$ cat config.mk
export PLATFORM = asap7
export DESIGN_NAME = fetch_unit
export DESIGN_NICKNAME = d
export VERILOG_FILES = /design/src/rtl/cpu_pkg.sv /design/src/rtl/fetch_unit.sv
export SDC_FILE = /design/constraint.sdc
export NUM_CORES = 1
export LEC_CHECK = 0
export ABC_AREA = 1
export BUFFER_PORTS_ARGS = -buffer_cell BUFx2_ASAP7_75t_R
export CAP_MARGIN = 20
export CELL_PAD_IN_SITES_DETAIL_PLACEMENT = 1
export CELL_PAD_IN_SITES_GLOBAL_PLACEMENT = 1
export CORE_UTILIZATION = 35
export CORNER = BC
export CTS_BUF_LIST = BUFx4_ASAP7_75t_R BUFx8_ASAP7_75t_R
export DETAILED_ROUTE_END_ITERATION = 6
export PLACE_DENSITY = 0.73
export SLEW_MARGIN = 30
export SYNTH_ARGS = -nofsm -noshare
export SYNTH_HDL_FRONTEND = slang
export SYNTH_SLANG_ARGS = --single-unit
$ cat constraint.sdc
# times in ps, capacitances in fF
create_clock -name clk -period 580 [get_ports clk]
set_input_delay 87 -clock clk [delete_from_list [all_inputs] [get_ports clk]]
set_output_delay 87 -clock clk [all_outputs]
set_load 10 [all_outputs]
$ cat src/rtl/cpu_pkg.sv
// Shared CPU definitions: fetch FSM states, instruction widths and the
// instruction length rule used by both fetch and decode.
package cpu_pkg;

    localparam int HALFWORD_WIDTH = 16;
    localparam int INST_WIDTH     = 32;

    typedef enum logic [1:0] {
        IDLE,
        WAIT_HW0,
        WAIT_HW1,
        DONE
    } fetch_state_t;

    // A set opcode MSB in the first halfword marks a 32-bit instruction.
    function automatic logic is_long_inst(input logic [HALFWORD_WIDTH-1:0] halfword);
        return halfword[HALFWORD_WIDTH-1];
    endfunction

endpackage

$ cat src/rtl/fetch_unit.sv
// Instruction fetch unit: reads a 16- or 32-bit instruction from synchronous
// instruction memory on fetch_start, holds it, and advances the PC.
module fetch_unit
    import cpu_pkg::*;
#(
    parameter int                    ADDR_WIDTH = 16,
    parameter logic [ADDR_WIDTH-1:0] RESET_PC   = '0
) (
    input  logic                      clk,
    input  logic                      rst_sync,
    input  logic                      fetch_start,
    input  logic                      pc_load,
    input  logic [ADDR_WIDTH-1:0]     pc_load_addr,
    output logic [ADDR_WIDTH-1:0]     imem_addr,
    output logic                      imem_rd_en,
    input  logic [HALFWORD_WIDTH-1:0] imem_rd_data,
    output logic [INST_WIDTH-1:0]     inst,
    output logic [ADDR_WIDTH-1:0]     inst_addr,
    output logic                      inst_is_long,
    output logic [ADDR_WIDTH-1:0]     pc,
    output logic                      fetch_complete
);

    localparam logic [ADDR_WIDTH-1:0] PC_ONE = ADDR_WIDTH'(1);

    fetch_state_t              state_q, state_d;
    logic [ADDR_WIDTH-1:0]     pc_q;
    logic [INST_WIDTH-1:0]     inst_q;
    logic [ADDR_WIDTH-1:0]     inst_addr_q;
    logic                      inst_is_long_q;
    logic                      fetch_complete_q;
    logic                      hw0_long;

    always_comb begin
        hw0_long   = is_long_inst(imem_rd_data);
        state_d    = state_q;
        imem_rd_en = 1'b0;
        imem_addr  = pc_q;
        case (state_q)
            IDLE: begin
                if (pc_load) begin
                    imem_addr = pc_load_addr;
                end
                if (fetch_start) begin
                    imem_rd_en = 1'b1;
                    state_d    = WAIT_HW0;
                end
            end
            WAIT_HW0: begin
                if (hw0_long) begin
                    imem_rd_en = 1'b1;
                    state_d    = WAIT_HW1;
                end else begin
                    state_d = DONE;
                end
            end
            WAIT_HW1: state_d = DONE;
            DONE:     state_d = IDLE;
            default:  state_d = IDLE;
        endcase
    end

    always_ff @(posedge clk) begin
        if (rst_sync) begin
            state_q          <= IDLE;
            pc_q             <= RESET_PC;
            inst_q           <= '0;
            inst_addr_q      <= '0;
            inst_is_long_q   <= 1'b0;
            fetch_complete_q <= 1'b0;
        end else begin
            state_q          <= state_d;
            fetch_complete_q <= (state_d == DONE);
            case (state_q)
                IDLE: begin
                    if (fetch_start) begin
                        pc_q <= imem_addr + PC_ONE;
                    end else if (pc_load) begin
                        pc_q <= pc_load_addr;
                    end
                end
                WAIT_HW0: begin
                    // The fetch address is recovered as pc-1 here so inst_addr
                    // changes together with inst and stays stable until this edge.
                    inst_q[HALFWORD_WIDTH-1:0] <= imem_rd_data;
                    inst_addr_q                <= pc_q - PC_ONE;
                    inst_is_long_q             <= hw0_long;
                    if (hw0_long) begin
                        pc_q <= pc_q + PC_ONE;
                    end else begin
                        inst_q[INST_WIDTH-1:HALFWORD_WIDTH] <= '0;
                    end
                end
                WAIT_HW1: inst_q[INST_WIDTH-1:HALFWORD_WIDTH] <= imem_rd_data;
                default: ;
            endcase
        end
    end

    assign inst           = inst_q;
    assign inst_addr      = inst_addr_q;
    assign inst_is_long   = inst_is_long_q;
    assign pc             = pc_q;
    assign fetch_complete = fetch_complete_q;

endmodule
Word-level counts from Yosys, hierarchy flattened

Cells that the tools add are included.

Bits in registers: 68
Bits in latches: 0
Memory bits (writable): 0
Bits in read-only memories: 0
Bits of input ports: 36
Output and inout port bits: 83
Logic and storage cells: 34
Memories kept: 0

Add/sub/neg operators: 3
Multipliers: 0
Div/mod/pow operators: 0
Magnitude comparators: 0
Eq/ne operators: 6
Shift-type cells: 0
Multiplexer cells: 13
Bitwise operators: 0
Reduce and logical (&&, ||, !) cells: 5

Operator list:

| operator                                           | count |
|---|---|
| 2-to-1 mux 16 bit                                  | 5 |
| one-hot mux 16 bit (2 select lines)                | 2 |
| adder 16 x 1 -> 16 bit, second input constant      | 2 |
| subtractor 16 x 1 -> 16 bit, second input constant | 1 |
| one-hot mux 2 bit (4 select lines)                 | 1 |
| == test 2 bit, second input constant               | 3 |
| != test 2 bit, second input constant               | 2 |
| AND reduction 2 bit                                | 2 |
| nonzero test 2 bit                                 | 2 |
| 2-to-1 mux 1 bit                                   | 3 |
| == test 2 x 1 -> 1 bit, second input constant      | 1 |
| zero test 2 bit                                    | 1 |
| 2-to-1 mux 2 bit                                   | 1 |
| one-hot mux 1 bit (2 select lines)                 | 1 |

Longest topological paths before layout

Word-level depth: 5
Gate-level depth with buffers: 14
Gate-level depth less buffers: 11

Worst setup path after synthesis

Ideal clock, no wire load.

Kind: input to output
Start: input port pc_load
End: output port imem_addr[15]
Data arrival time: 214.8 ps
Required time: 493.0 ps
Slack: 278.2 ps
Stages: 8
Path buffers: 4
Cells stage by stage: BUFx6f -> BUFx6f -> BUFx3 -> NAND2x1 -> OA21x2 -> INVx1 -> AO21x1 -> BUFx2

Cells in the longest elaborated chain, start to end: 2

RTL lines:

| what              | RTL line         | text |
|---|---|---|
| from (decl)       | fetch_unit.sv:12 | `input logic pc_load,` |
| 2-to-1 mux 16 bit | --               |  |
| 2-to-1 mux 16 bit | fetch_unit.sv:39 | `case (state_q)` |
| to (decl)         | fetch_unit.sv:14 | `output logic [ADDR_WIDTH-1:0] imem_addr,` |

Every way passes these cells.

Worst setup path after layout

Start: register state_q[0]
End: output port imem_addr[8]

Cells in the longest elaborated chain, start to end: 2

RTL lines:

| what                   | RTL line         | text |
|---|---|---|
| from (decl)            | fetch_unit.sv:26 | `fetch_state_t state_q, state_d;` |
| from (signal assigned) | fetch_unit.sv:72 | `state_q <= state_d;` |
| zero test 2 bit        | fetch_unit.sv:39 |  |
| 2-to-1 mux 16 bit      | fetch_unit.sv:39 |  |

Every way passes these cells.

==> results.sh <==
export IMPL_run_status="complete, no violations"
export IMPL_clkPwrFrac=0.124
export IMPL_syn_inst=620
export IMPL_synth_main_ff_cell="DFFHQNx1"
export IMPL_synthesis_nets=656
export IMPL_hold_viol=0
export IMPL_grt_usage=0.0769
export IMPL_synth_compound_area_frac=0.322
export IMPL_grt_first_pass_wirelength_um=2660
export IMPL_hold_path_class="flip-flop to flip-flop"
export IMPL_dp_cells=792
export IMPL_combPwrFrac=0.597
export IMPL_cts_resized_gates=0
export IMPL_max_cap_violations=0
export IMPL_synth_commonest_cells="INVx1 (95), DFFHQNx1 (67), OA21x2 (63), NOR2x1 (54), NAND2x1 (48)"
export IMPL_overflow=0
export IMPL_synth_distinct_cells=32
export IMPL_placed_cell_area_um2=78.6
export IMPL_multi_input_area_um2=42.9
export IMPL_htreeDepth=3
export IMPL_yosysSeqAreaShare=0.273
export IMPL_synth_area_um2=71.5
export IMPL_pwr_share_seq=0.279
export IMPL_avgSynthCellArea_um2=0.115
export IMPL_synth_fa_ha_area_frac=0
export IMPL_criticalPathCategory="flip-flop to output pin"
export IMPL_area_growth_syn_to_layout_pct=12.7
export IMPL_ys_warn_count=1
export IMPL_io_buffers=118
export IMPL_ant_nets=0
export IMPL_seq_area_um2=19.5
export IMPL_synth_simple_gate_area_frac=0.239
export IMPL_p_switching_uw=517
export IMPL_dr_first_iter_drc_count=128
export IMPL_clkSinkCount=67
export IMPL_fillCellCount=1323
export IMPL_die_area_um2=265
export IMPL_post_dp_hpwl_um=1270
export IMPL_drive_gt1_frac=0.395
export IMPL_cp_data_arrival_time_ps=298
export IMPL_viasPerCell=6.52
export IMPL_rsz0062_at_grt="false"
export IMPL_fin_util=0.403
export IMPL_min_period_over_period=0.665
export IMPL_tns_ps=0
export IMPL_gp_congestion=0.549
export IMPL_r2r_start="state_q[0]$_SDFF_PP0_"
export IMPL_stdcell_area_um2=80.6
export IMPL_max_slew_margin_rel=0.450
export IMPL_io_pin_count=119
export IMPL_drc_errors=0
export IMPL_p_leak_nw=48.0
export IMPL_internal_power_uw=506
export IMPL_required_ps=493
export IMPL_slew_viol_final=0
export IMPL_clock_tree_buffer_depth=2
export IMPL_setup_slack_ps=195
export IMPL_yosys_top_cells_area="DFFHQNx1 (27%), OA21x2 (9.0%), NOR2x1 (6.6%)"
export IMPL_die_y_um=16.3
export IMPL_cts_made_buffers=9
export IMPL_synthXorXnorAreaFrac=0.0383
export IMPL_synth_comb_area_leader="compound AO/OA/AOI/OAI gates"
export IMPL_die_w_um=16.3
export IMPL_cts_tree="built"
export IMPL_worstMarginPinSlew_ps=176
export IMPL_max_freq_ghz=2.59
export IMPL_initial_core_util=0.357
export IMPL_setup_viol=0
export IMPL_skew_ps=3.06
export IMPL_vias=5278
export IMPL_synth_top_area_frac=0.273
export IMPL_place_ws_ps=206
export IMPL_synth_largest_area_cell="DFFHQNx1"
export IMPL_num_rows=52
export IMPL_n_antenna_cell=0
export IMPL_clk_pin_slew_worst_paths_ps=18
export IMPL_hold_start="inst_addr[9]$_SDFFE_PP0P_"
export IMPL_grt_start_max_net_pins=56
export IMPL_nets=737
export IMPL_hold_ws_ps=40.4
export IMPL_async_flop_share=0
export IMPL_cellPowerDensity_mw_per_mm2=12700
export IMPL_firstDrtPassIters=4
export IMPL_critPathCaptureType="output pin"
export IMPL_hold_buffers=0
export IMPL_power_mw=1.02
export IMPL_cts_root_buf="BUFx4"
export IMPL_post_cts_setup_buffers=0
export IMPL_grt_pass1_vias=5274
export IMPL_insertion_delay_ps=47
export IMPL_yosysMostFrequentCell="INVx1"
export IMPL_fp_coreArea_um2=200
export IMPL_stdcell_count=810
export IMPL_switching_share=0.505
export IMPL_routedWlPerCell_um=2.04
export IMPL_crit_path_start="state_q[0]$_SDFF_PP0_"
export IMPL_wirelength_um=1660
export IMPL_yosys_register_bits=67
export IMPL_cp_max_fo=38
export IMPL_ir_drop_uv=1980
export IMPL_min_period_ps=385
export IMPL_critPathLaunchType="flip-flop"
==> worst max-delay path: stages (launching register included) <==
cell      delay, ps
DFFHQNx1         89
AND2x4           55
NOR2x1           19
AOI21x1          22
INVx1            19
BUFx2            30
==> cells by family after synthesis <==
| kind of cell | count (synthesis) |
|---|---|
| compound gates | 210 |
| buf+inv | 151 |
| flops | 67 |
| simple gates | 175 |
| xor+xnor | 17 |
==> area by class of cell <==
type / count / area share
clock inverter: 5 / 0.00543
sequential: 67 / 0.242
timing repair buffer: 122 / 0.113
tap: 104 / 0.0376
clock buffer: 11 / 0.0157
inverter: 99 / 0.0546
multi-input combinational: 402 / 0.532
==> cell usage in the layout, fill, tap and decap left out, types with 10 or more instances in the layout <==
cell,count
DFFHQNx1,67
NAND2x2,10
OA21x2,63
AND2x2,31
AO21x1,41
OAI21x1,40
AOI21x1,40
NAND2x1,48
BUFx2,118
AO32x1,15
NOR2x1,54
INVx1,94
XOR2x2,15
==> sequential cells by signal, indices dropped and copies added (netlist names) <==
signal	flops
fetch_complete	1
inst	32
inst_addr	16
pc	16
state_q	2
==> path summary, 6_finish.rpt <==
path                                     to  cells after the start  slack (ps)
hold / removal    inst_addr[9]$_SDFFE_PP0P_                      1          40
setup / recovery               imem_addr[8]                      5         195
setup reg to reg        pc[14]$_SDFFE_PP0P_                     11         261
hold reg to reg   inst_addr[9]$_SDFFE_PP0P_                      1          40
==> metal layers <==
layer / vias to the layer above / wire (µm) / track usage
M1: 2154 / - / -
M2: 2825 / 702 / 0.180
M3: 245 / 773 / 0.153
M4: 54 / 130 / 0.0213
M5: 0 / 48 / 0.0198
M6: 0 / 0 / 0
M7: - / 0 / 0
==> power by group through the flow <==
| stage | Combinational, mW | Sequential [mW] | Clock [mW] |
|---|---|---|---|
| finish | 0.611 | 0.286 | 0.127 |
| global route | 0.635 | 0.289 | 0.135 |
| global placement | 0.609 | 0.292 | 0 |
| detailed placement | 0.614 | 0.293 | 0 |
| CTS | 0.615 | 0.286 | 0.130 |
| floorplan | 0.575 | 0.257 | 0 |
Note: power is estimated with default switching activity, not from simulation.
